[config.mk]
export PLATFORM = asap7
export DESIGN_NAME = stream_rr_arbiter
export DESIGN_NICKNAME = d
export VERILOG_FILES = /design/src/rtl/stream_arb_pkg.sv /design/src/rtl/rr_select.sv /design/src/rtl/stream_rr_arbiter.sv
export SDC_FILE = /design/constraint.sdc
export NUM_CORES = 1
export LEC_CHECK = 0
export ABC_AREA = 0
export CAP_MARGIN = 20
export CORE_MARGIN = 1.5
export CORE_UTILIZATION = 40
export CORNER = WC
export CTS_CLUSTER_DIAMETER = 10
export CTS_CLUSTER_SIZE = 16
export DETAILED_ROUTE_END_ITERATION = 10
export DONT_BUFFER_PORTS = 1
export GPL_TIMING_DRIVEN = 0
export PLACE_DENSITY = 0.58
export SKIP_CTS_REPAIR_TIMING = 1
export SLEW_MARGIN = 30
export SYNTH_ARGS = -nofsm -noshare
export SYNTH_HDL_FRONTEND = slang
export SYNTH_SLANG_ARGS = --single-unit
[constraint.sdc]
# times in ps, capacitances in fF
create_clock -name clk_i -period 635 [get_ports clk_i]
set_clock_uncertainty 15 [all_clocks]
set_input_delay 31.75 -clock clk_i [delete_from_list [all_inputs] [get_ports clk_i]]
set_output_delay 31.75 -clock clk_i [all_outputs]
set_load 1 [all_outputs]
[src/rtl/stream_arb_pkg.sv]
// Shared types and helpers for the round-robin stream arbiter.
// Holds the packet-lock state encoding and the modulo-N pointer increment.
package stream_arb_pkg;

   typedef enum logic {
      IDLE   = 1'b0,
      LOCKED = 1'b1
   } lock_state_e;

   // Explicit wrap so non-power-of-two requester counts stay in range.
   function automatic int wrap_inc(input int idx, input int n);
      return (idx + 1 >= n) ? 0 : idx + 1;
   endfunction

endpackage

[src/rtl/rr_select.sv]
// Combinational round-robin pick: first set request at or above ptr, wrapping.
// Zero latency; the grant is one-hot, or all-zero when nothing is requesting.
module rr_select #(
   parameter int N  = 4,
   parameter int IW = 2
) (
   input  logic [N-1:0]  req,
   input  logic [IW-1:0] ptr,
   output logic [N-1:0]  gnt,
   output logic [IW-1:0] gnt_idx,
   output logic          any_gnt
);

   logic [2*N-1:0] dbl;

   // Scanning the doubled vector downwards leaves the lowest hit at or above ptr.
   always_comb begin
      dbl     = {req, req};
      gnt     = '0;
      gnt_idx = '0;
      any_gnt = 1'b0;
      for (int i = 2*N-1; i >= 0; i--) begin
         if (dbl[i] && (i >= int'(ptr))) begin
            gnt_idx = IW'((i >= N) ? (i - N) : i);
            any_gnt = 1'b1;
         end
      end
      gnt[gnt_idx] = any_gnt;
   end

endmodule

[src/rtl/stream_rr_arbiter.sv]
// Round-robin N:1 stream arbiter with optional packet lock and a registered output slice.
// One cycle from accept to valid_o; full throughput, ready_o only while the output slot can load.
module stream_rr_arbiter
   import stream_arb_pkg::*;
#(
   parameter  int N    = 4,
   parameter  int DW   = 8,
   parameter  int LOCK = 0,
   localparam int IW   = $clog2(N)
) (
   input  logic          clk_i,
   input  logic          rst_i,
   input  logic          clear_i,
   input  logic [N-1:0]  valid_i,
   output logic [N-1:0]  ready_o,
   input  logic [N*DW-1:0] data_i,
   input  logic [N-1:0]  last_i,
   output logic          valid_o,
   input  logic          ready_i,
   output logic [DW-1:0] data_o,
   output logic          last_o,
   output logic [IW-1:0] idx_o
);

   lock_state_e   state_q;
   logic [IW-1:0] lock_idx_q;
   logic [IW-1:0] ptr_q;
   logic [N-1:0]  lock_mask;
   logic [N-1:0]  req;
   logic [N-1:0]  gnt;
   logic [IW-1:0] gnt_idx;
   logic          any_gnt;
   logic          load_en;
   logic          accept;

   // While locked only the owning requester may compete.
   assign lock_mask = {{(N-1){1'b0}}, 1'b1} << lock_idx_q;
   assign req       = (state_q == LOCKED) ? (valid_i & lock_mask) : valid_i;

   rr_select #(
      .N  (N),
      .IW (IW)
   ) u_rr_select (
      .req     (req),
      .ptr     (ptr_q),
      .gnt     (gnt),
      .gnt_idx (gnt_idx),
      .any_gnt (any_gnt)
   );

   assign load_en = ~valid_o | ready_i;
   assign ready_o = gnt & {N{load_en & ~clear_i & ~rst_i}};
   assign accept  = |ready_o;

   always_ff @(posedge clk_i) begin
      if (rst_i) begin
         valid_o <= 1'b0;
         data_o  <= '0;
         last_o  <= 1'b0;
         idx_o   <= '0;
         ptr_q   <= '0;
      end else if (clear_i) begin
         valid_o <= 1'b0;
         ptr_q   <= '0;
      end else if (accept) begin
         valid_o <= 1'b1;
         data_o  <= data_i[gnt_idx*DW +: DW];
         last_o  <= last_i[gnt_idx];
         idx_o   <= gnt_idx;
         ptr_q   <= IW'(wrap_inc(int'(gnt_idx), N));
      end else if (ready_i) begin
         valid_o <= 1'b0;
      end
   end

   if (LOCK != 0) begin : g_lock
      lock_state_e   state_d;
      logic [IW-1:0] lock_idx_d;

      always_ff @(posedge clk_i) begin
         if (rst_i || clear_i) begin
            state_q    <= IDLE;
            lock_idx_q <= '0;
         end else begin
            state_q    <= state_d;
            lock_idx_q <= lock_idx_d;
         end
      end

      always_comb begin
         state_d    = state_q;
         lock_idx_d = lock_idx_q;
         if (accept) begin
            case (state_q)
               IDLE: begin
                  // A single-beat packet never takes the lock.
                  if (!last_i[gnt_idx]) begin
                     state_d    = LOCKED;
                     lock_idx_d = gnt_idx;
                  end
               end
               LOCKED: begin
                  if ((gnt_idx == lock_idx_q) && last_i[gnt_idx]) begin
                     state_d = IDLE;
                  end
               end
               default: state_d = IDLE;
            endcase
         end
      end
   end else begin : g_nolock
      assign state_q    = IDLE;
      assign lock_idx_q = '0;
   end

endmodule

==> flow_metrics.py, run 1 <==
metrics = {
    "grt": {
        "first_global_vias": 1214,
        "grt_max_degree": 11,
        "grt_pass1_wl_um": 600,
        "grt_overflow_total": 0,
        "grt_util_all_layers_pct": 5.42,
    },
    "critical_path": {
        "r2r_slack_ps": 196,
        "regToRegStartpoint": "ptr_q[0]",
        "critPathLaunchType": "flop",
        "critical_path.cell_chain": "AO21x1 -> NAND2x1 -> OAI21x1 -> BUFx3 -> INVx1 -> AND2x2",
        "worst-r2r-cell-count": 7,
        "path_max_fanout": 10,
        "critPathCaptureType": "primary output",
        "timing.rr.end": "data_o[2]",
        "crit_required_ps": 588,
        "arrival_ps": 424,
        "crit_type": "reg -> out",
        "critPathSlowestCell": "DFFHQNx1",
        "crit_path_max_incr_delay_ps": 104,
    },
    "run_status": {
        "status": "finished with violations",
        "violations": "hold timing",
    },
    "sta": {
        "setup-tns-final_ps": 0,
        "tightestPinTransition_ps": 94.0,
        "fmax_mhz": 2120,
        "relSlewSlack_pct": 70.6,
        "rsz0062_at_grt": "false",
        "setup_violations": 0,
        "drv_slew": 0,
        "fin_hold_ws_ps": -1.18,
        "finalCritPeriodShare_pct": 74.1,
        "post-route-min-period_ps": 471,
        "hold_violations": 1,
    },
    "final_layout": {
        "drive_above_1_share_pct": 47.8,
        "postLayoutCellArea_um2": 18.9,
        "diodes": 0,
        "stdcell_count": 205,
        "area_delta_synth_final_pct": 18.4,
        "fin_nets": 206,
    },
    "clocking": {
        "cts_root_buf": "BUFx2",
        "cts_tree": "done",
        "clk_pin_slew_ps": 41,
        "cts.sinks": 14,
        "clkLatencyLatePin_ps": 63,
        "cts_buffer_depth": 2,
        "cts_buffers": 3,
        "htreeDepth": 1,
    },
    "place": {
        "portBuffers": 0,
        "place.gp.congestion": 0.522,
        "postPlaceCellArea_um2": 17.2,
        "dp_hpwl_um": 333,
        "dp.cells": 183,
    },
    "die": {
        "die_y_um": 9.32,
        "start_util_pct": 42.9,
        "die_area_um2": 86.8,
        "die_x_um": 9.32,
        "fp.coreArea_um2": 37.2,
        "io_pins": 60,
        "std_cell_rows": 22,
    },
    "min_path": {
        "hp-start": "rst_i",
        "hold_path_class": "in -> reg",
        "min_path_cells": 3,
        "hold_end": "idx_o[0]",
    },
    "detailed_routing": {
        "dr.pass1.iters": 3,
        "antenna_left": 0,
        "vias_per_cell": 6.54,
        "vias": 1341,
        "drt_iter0_markers": 47,
        "wl_m3_um": 149,
        "wirelength_um": 405,
        "dr_wl_m4_um": 47,
        "wl_m2_um": 160,
        "wl_per_cell_um": 1.98,
        "drc": 0,
    },
    "power_and_ir_drop": {
        "vdd_drop_max_mv": 0.811,
        "power.density_nw_per_um2": 2930,
        "leakagePower_nw": 247,
    },
    "synthesis": {
        "synth.avg_cell_area_um2": 0.115,
        "yosys-top-cells-area": "DFFHQNx1 (26%), OA211x2 (15%), AO221x2 (11%)",
        "synthesis.area_um2": 16.0,
        "ys_seq_elements": 14,
        "synth_top_area_share_pct": 25.6,
        "synth_largest_area_cell": "DFFHQNx1",
        "synth_warnings": 1,
        "syn-num-nets": 183,
        "synthCells": 139,
        "yosysSeqAreaShare_pct": 25.6,
        "yosysUniqueCellTypes": 21,
    },
    "run": {
        "cap_violations": 0,
    },
}
-- area by class of cell --
type	count	area [um^2]
Buffer	13	1.59
Clock buffer	4	0.335
Fill cell	223	18.3
Inverter	29	1.28
Multi-Input combinational cell	83	9.01
Sequential cell	14	4.08
Tap cell	44	1.28
Timing Repair Buffer	18	1.31
-- per-stage QoR --
step                      worst slack, ps  utilization, %  power (mW)  hold slack [ps]
after floorplan                       257               -      0.0400             40.8
after global placement                226            46.4      0.0417             44.4
after detailed placement              226            46.4      0.0418             47.2
after CTS                             162            47.3      0.0539            -28.5
after global routing                  139            50.8      0.0570            0.426
final                                 164            50.8      0.0553            -1.18
-- power breakdown --
part           switching (mW)  internal (mW)
Sequential            0.00106         0.0231
Combinational         0.00785         0.0102
Clock                 0.00683        0.00601
-- per-layer routing --
metal	part of all wire, %	GRT usage [%]
M3	37	8.59
M7	0	0
M6	0	0
M5	12	3.96
M4	12	2.93
M2	40	11.6
-- logic make-up (layout without fill, tap and decap cells) --
family / Yosys count / count (layout) / synth area share (%)
AO/OA/AOI/OAI: 59 / 59 / 42.3
flip-flops: 14 / 14 / 25.6
XOR/XNOR: 1 / 1 / 1.00
AND/OR/NAND/NOR: 23 / 23 / 13.2
buffers and inverters: 42 / 64 / 18.0
-- synth_stat cells --
library cell   n
AND2x2         3
AND2x4         1
AND3x1         1
AO21x1        20
AO221x2       11
AOI22x1        1
BUFx12f        2
BUFx2          5
BUFx3          3
BUFx6f         3
DFFHQNx1      14
INVx1         28
INVx2          1
NAND2x1        2
NOR2x1         5
OA211x2       21
OA21x2         4
OAI21x1        2
OR3x1          9
OR4x1          2
XNOR2x2        1
-- worst max path at each step --
stage / start / endpoint / slack (ps) / cells after the start
after floorplan: ptr_q[0] / data_o[0] / 257 / 6
after global placement: ptr_q[0] / data_o[6] / 226 / 6
after detailed placement: ptr_q[0] / data_o[5] / 226 / 6
after CTS: ptr_q[0] / ready_o[2] / 162 / 6
after global routing: ptr_q[0] / ready_o[3] / 139 / 6
final: ptr_q[0] / ready_o[2] / 164 / 6
-- sequential cells by signal, summed over array words and instances, names as in the netlist --
name	flops
idx_o	2
ptr_q	2
valid_o	1
last_o	1
data_o	8
-- worst max-delay path: cells and delay by family, from the launching register on --
family                 cells  cell delay, ps
AND/OR/NAND/NOR            2              80
buffers and inverters      2              75
flip-flops                 1             104
AO/OA/AOI/OAI              2             100
-- placed cells by master (no fill, tap or decap), types with 3 or more instances in the layout --
cell type   n
AND2x2      3
AO21x1     20
AO221x2    11
BUFx2      26
BUFx3       3
BUFx6f      3
DFFHQNx1   14
INVx1      28
NOR2x1      5
OA211x2    21
OA21x2      4
OR3x1       9
(Power assumes the default switching activity.)
==> run 2, diff against run 1 <==
--- a/config.mk
+++ b/config.mk
@@ -5,7 +5,7 @@
 export SDC_FILE = /design/constraint.sdc
 export NUM_CORES = 1
 export LEC_CHECK = 0
-export ABC_AREA = 0
+export ABC_AREA = 1
 export CAP_MARGIN = 20
 export CORE_MARGIN = 1.5
 export CORE_UTILIZATION = 40
==> constraint.sdc (replaced) <==
# times in ps, capacitances in fF
create_clock -name clk_i -period 445 [get_ports clk_i]
set_clock_uncertainty 15 [all_clocks]
set_input_delay 22.25 -clock clk_i [delete_from_list [all_inputs] [get_ports clk_i]]
set_output_delay 22.25 -clock clk_i [all_outputs]
set_load 1 [all_outputs]
==> run 2 against run 1 <==
  * Area after synthesis grew 25%
  * The run still ends with hold timing unresolved
  * Clock power grew 41%
  * First-iteration DRC count shrank 60%
  * Power grew 68%
==> flow_metrics.py, run 2 <==
metrics = {
    "die": {
        "start_util_pct": 42.3,
        "fp.coreArea_um2": 47.4,
        "die_x_um": 10.1,
        "die_y_um": 10.1,
        "std_cell_rows": 25,
        "io_pins": 60,
        "die_area_um2": 102,
    },
    "final_layout": {
        "layout_common_cells": "BUFx2 (67), AOI21x1 (33), INVx1 (22), OAI21x1 (22), NAND3x1 (18)",
        "regMostFlops": "data_o",
        "area_delta_synth_final_pct": 31.9,
        "fin_nets": 279,
        "postLayoutCoreUtil_pct": 55.8,
        "drive_above_1_share_pct": 39.7,
        "largest_registers": "data_o: 8 flops, idx_o: 2 flops, ptr_q: 2 flops",
        "diodes": 0,
        "mostFrequentLayoutCell": "BUFx2",
        "largest_reg_flops": 8,
    },
    "power_and_ir_drop": {
        "vdd_drop_max_mv": 0.683,
        "power.density_nw_per_um2": 3510,
        "leakagePower_nw": 275,
    },
    "detailed_routing": {
        "drc": 0,
        "dr.pass1.iters": 4,
        "dr_wl_m4_um": 41,
        "wl_m2_um": 178,
        "drt_iter0_markers": 19,
        "antenna_left": 0,
        "vias": 1698,
        "vias_per_cell": 5.98,
        "wl_m3_um": 224,
        "wl_per_cell_um": 1.73,
        "wirelength_um": 491,
    },
    "critical_path": {
        "path_max_fanout": 7,
        "critPathCaptureType": "flop",
        "arrival_ps": 454,
        "crit_required_ps": 471,
        "critPathLaunchType": "flop",
        "crit_type": "reg -> reg",
    },
    "run_status": {
        "status": "finished with violations",
        "violations": "hold timing",
    },
    "sta": {
        "finalCritPeriodShare_pct": 96.1,
        "tightestPinTransition_ps": 105,
        "relSlewSlack_pct": 67.3,
        "setup_violations": 0,
        "post-route-min-period_ps": 428,
        "drv_slew": 0,
        "hold_violations": 1,
        "fin_hold_ws_ps": -0.286,
        "fmax_mhz": 2340,
        "fin_ws_ps": 17.2,
    },
    "synthesis": {
        "synthesis.area_um2": 20.0,
        "synth_warnings": 1,
        "synth_top_area_share_pct": 20.4,
        "yosys-top-cells-area": "DFFHQNx1 (20%), AOI21x1 (19%), NAND3x1 (14%)",
        "yosysSeqAreaShare_pct": 20.4,
        "synth_most_common_cell": "AOI21x1",
        "synth_flop_cell": "DFFHQNx1",
        "synth_largest_area_cell": "DFFHQNx1",
        "yosys-top-cells-count": "AOI21x1 (33), INVx1 (23), OAI21x1 (22)",
        "async_flop_share_pct": 0,
        "yosysUniqueCellTypes": 21,
        "synthCells": 170,
        "syn-num-nets": 214,
        "synth.avg_cell_area_um2": 0.118,
        "ys_seq_elements": 14,
    },
    "grt": {
        "grt_max_degree": 11,
        "grt_pass1_wl_um": 691,
        "grt_overflow_total": 0,
        "first_global_vias": 1389,
        "grt_util_all_layers_pct": 5.46,
    },
    "place": {
        "portBuffers": 0,
        "pre_cts_ws_ps": 31.9,
        "dp_hpwl_um": 390,
        "place.gp.congestion": 0.506,
    },
    "clocking": {
        "cts_buffers": 3,
        "cts_root_buf": "BUFx2",
        "cts.sinks": 14,
        "htreeDepth": 1,
        "cts_buffer_depth": 2,
        "cts_tree": "done",
        "clk_pin_slew_ps": 40,
        "clkLatencyLatePin_ps": 62,
    },
    "run": {
        "cap_violations": 0,
    },
    "min_path": {
        "hold_path_class": "in -> reg",
    },
}
run 2: final timing paths:
| check | endpoint | from | slack, ps | cells past startpoint |
|---|---|---|---|---|
| max | data_o[0] | ptr_q[1] | 17 | 9 |
| max reg2reg | data_o[0] | ptr_q[1] | 17 | 9 |
| min reg2reg | last_o | last_o | 82 | 2 |
| min | data_o[1] | data_i[17] | -0.3 | 5 |
run 2: stage by stage:
stage	std cells	power (mW)	setup TNS [ps]	cell area [um^2]
final	284	0.0927	0	26.4
after global routing	284	0.0965	-2.90	26.4
after CTS	224	0.0836	-76.6	21.8
after detailed placement	220	0.0666	0	21.5
after global placement	220	0.0661	0	21.5
after floorplan	170	0.0634	0	20.0
run 2: cell type report:
| cell class | instances | area (um^2) |
|---|---|---|
| Buffer | 13 | 1.36 |
| Clock buffer | 4 | 0.335 |
| Fill cell | 265 | 21.0 |
| Inverter | 25 | 1.17 |
| Multi-Input combinational cell | 118 | 13.6 |
| Sequential cell | 14 | 4.08 |
| Tap cell | 50 | 1.46 |
| Timing Repair Buffer | 60 | 4.39 |
run 2: cells by family (layout without fill, tap and decap cells):
family / Yosys count / after routing / synth area share, %
compound gates: 69 / 69 / 38.6
simple gates: 49 / 49 / 28.8
flops: 14 / 14 / 20.4
buf+inv: 38 / 102 / 12.2
run 2: critical path, cell delays in order (launching register included):
cell and delay [ps]:
DFFHQNx1 110, AND2x2 50, NAND2x2 24, NAND2x2 27, AOI21x1 25, BUFx6f 35, BUFx3 41, AOI21x1 27
NOR2x1 27, AOI21x1 20
run 2: power by group:
group / switching [mW] / internal, mW
registers: 0.00108 / 0.0317
clock network: 0.00941 / 0.00857
logic: 0.0234 / 0.0183
run 2: routing by layer:
| layer | vias to the layer above | part of all wire, % | track usage, % |
|---|---|---|---|
| M1 | 690 | - | - |
| M2 | 861 | 36 | 11.1 |
| M3 | 106 | 46 | 9.13 |
| M4 | 41 | 8.4 | 2.62 |
| M5 | 0 | 9.8 | 4.25 |
| M6 | 0 | 0 | 0 |
| M7 | - | 0 | 0 |
==> run 3, diff against run 2 <==
--- a/config.mk
+++ b/config.mk
@@ -7,9 +7,11 @@
 export LEC_CHECK = 0
 export ABC_AREA = 1
 export CAP_MARGIN = 20
+export CORE_ASPECT_RATIO = 0.75
 export CORE_MARGIN = 1.5
 export CORE_UTILIZATION = 40
 export CORNER = WC
+export CTS_BUF_LIST = BUFx8_ASAP7_75t_R
 export CTS_CLUSTER_DIAMETER = 10
 export CTS_CLUSTER_SIZE = 16
 export DETAILED_ROUTE_END_ITERATION = 10
==> run 3 against run 2 <==
  * The flow still finishes with violations (hold timing)
  * Clock-buffer cell count unchanged
  * Via count shrank 2.2%
  * Global-route usage shrank 0.11 points
  * Hold slack lost 4.9 ps
  * Cell area down 4.6%
  * Routed wire length decreased by 0.81%
  * Maximum frequency decreased by 1.3%
  * Register-to-register slack gained 7 ps
  * Combinational power decreased by 6.4%
  * Power increased by 14%
  * Largest power group unchanged
  * Worst setup slack worse by 5.8 ps
  * Clock power is 86% higher
  * Highest routed layer unchanged
==> flow_metrics.py, run 3 (same netlist as run 2, synthesis figures left out) <==
metrics = {
    "place": {
        "dp_hpwl_um": 399,
        "place.gp.congestion": 0.508,
        "pre_cts_ws_ps": 31.5,
        "portBuffers": 0,
    },
    "final_layout": {
        "area_delta_synth_final_pct": 25.8,
        "largest_registers": "data_o: 8 flops, idx_o: 2 flops, ptr_q: 2 flops",
        "drive_above_1_share_pct": 34.1,
        "postLayoutCoreUtil_pct": 52.0,
        "regMostFlops": "data_o",
        "layout_common_cells": "BUFx2 (48), AOI21x1 (33), INVx1 (23)",
        "largest_reg_flops": 8,
        "fillerInstances": 259,
        "mostFrequentLayoutCell": "BUFx2",
        "fin_nets": 262,
        "diodes": 0,
    },
    "min_path": {
        "hold_path_class": "in -> reg",
    },
    "die": {
        "io_pins": 60,
        "die_x_um": 11.2,
        "die_y_um": 9.13,
        "start_util_pct": 41.4,
        "fp.coreArea_um2": 48.4,
        "die_area_um2": 102,
        "std_cell_rows": 22,
    },
    "power_and_ir_drop": {
        "netSwitchingPower_mw": 0.0335,
        "power_mw": 0.106,
        "leakagePower_nw": 264,
        "internal_power_mw": 0.0722,
        "p_comb_share_pct": 37.0,
        "vdd_drop_max_mv": 1.58,
        "seqPwrFrac_pct": 31.3,
        "swShare_pct": 31.6,
        "clkPwrFrac_pct": 31.7,
        "power.density_nw_per_um2": 4200,
    },
    "sta": {
        "fin_hold_ws_ps": -5.14,
        "setup_violations": 0,
        "relSlewSlack_pct": 65.8,
        "hold_violations": 3,
        "setup-tns-final_ps": 0,
        "fin_ws_ps": 11.4,
        "fmax_mhz": 2310,
        "tightestPinTransition_ps": 110,
        "drv_slew": 0,
        "finalCritPeriodShare_pct": 97.4,
        "post-route-min-period_ps": 434,
    },
    "clocking": {
        "htreeDepth": 1,
        "clkLatencyLatePin_ps": 61,
        "cts_buffer_depth": 2,
        "cts_root_buf": "BUFx8",
        "cts.sinks": 14,
        "cts_tree": "done",
        "cts_buffers": 3,
        "clk_pin_slew_ps": 19,
    },
    "grt": {
        "grt_busiest_layer": "M2",
        "grt_use_m2_pct": 12.2,
        "grt_overflow_total": 0,
        "first_global_vias": 1432,
        "grt_max_degree": 11,
        "grt_pass1_wl_um": 711,
        "grt_util_all_layers_pct": 5.35,
        "groute.layer.m4.usage_pct": 1.86,
        "m3_usage_pct": 9.34,
    },
    "detailed_routing": {
        "wl_per_cell_um": 1.87,
        "drt_iter0_markers": 1,
        "antenna_left": 0,
        "drc": 0,
        "dr.pass1.iters": 2,
        "wirelength_um": 487,
        "vias_per_cell": 6.36,
        "vias": 1661,
    },
    "run": {
        "cap_violations": 0,
    },
    "critical_path": {
        "arrival_ps": 396,
        "crit_type": "reg -> out",
        "path_max_fanout": 10,
        "critPathCaptureType": "primary output",
        "critPathLaunchType": "flop",
        "crit_required_ps": 408,
    },
    "run_status": {
        "violations": "hold timing",
        "status": "finished with violations",
    },
}
## run 3: worst paths after layout
check / from / endpoint / slack, ps / cells past startpoint
setup / recovery: ptr_q[1] / ready_o[3] / 11 / 6
hold / removal: data_i[8] / data_o[0] / -5 / 4
setup reg to reg: ptr_q[1] / data_o[1] / 24 / 9
hold reg to reg: data_o[0] / data_o[0] / 84 / 2
## run 3: area by class of cell
cell class	count	area, um^2	area share (%)
sequential	14	4.08	16.2
tap	44	1.28	5.09
timing repair buffer	43	3.13	12.4
clock buffer	4	0.700	2.78
inverter	25	1.14	4.51
multi-input combinational	118	13.6	53.8
buffer	13	1.30	5.15
## run 3: power by group through the flow
stage	sequential, mW	clock (mW)	combinational (mW)
floorplan	0.0339	0	0.0295
global placement	0.0340	0	0.0323
detailed placement	0.0341	0	0.0328
CTS	0.0332	0.0338	0.0328
global route	0.0333	0.0347	0.0413
finish	0.0332	0.0335	0.0392
## run 3: layer usage
metal / wire length, um / vias to the layer above
M1: - / 656
M2: 188 / 869
M3: 209 / 97
M4: 41 / 39
M5: 48 / 0
M6: 0 / 0
M7: 0 / -
## run 3: worst max-delay path, stage by stage, from the launching register on
cell and delay [ps]:
DFFHQNx1 98, AND2x2 48, NAND2x2 25, NAND2x1 26
AOI21x1 42, BUFx6f 48, AND3x1 47
## run 3: through the flow
step                      hold slack (ps)  cell area (um^2)  cells
after floorplan                      32.7              20.0    170
after global placement               33.7              21.3    214
after detailed placement             35.1              21.3    214
after CTS                           -31.1              22.0    218
after global routing                0.548              25.2    261
final                               -5.14              25.2    261
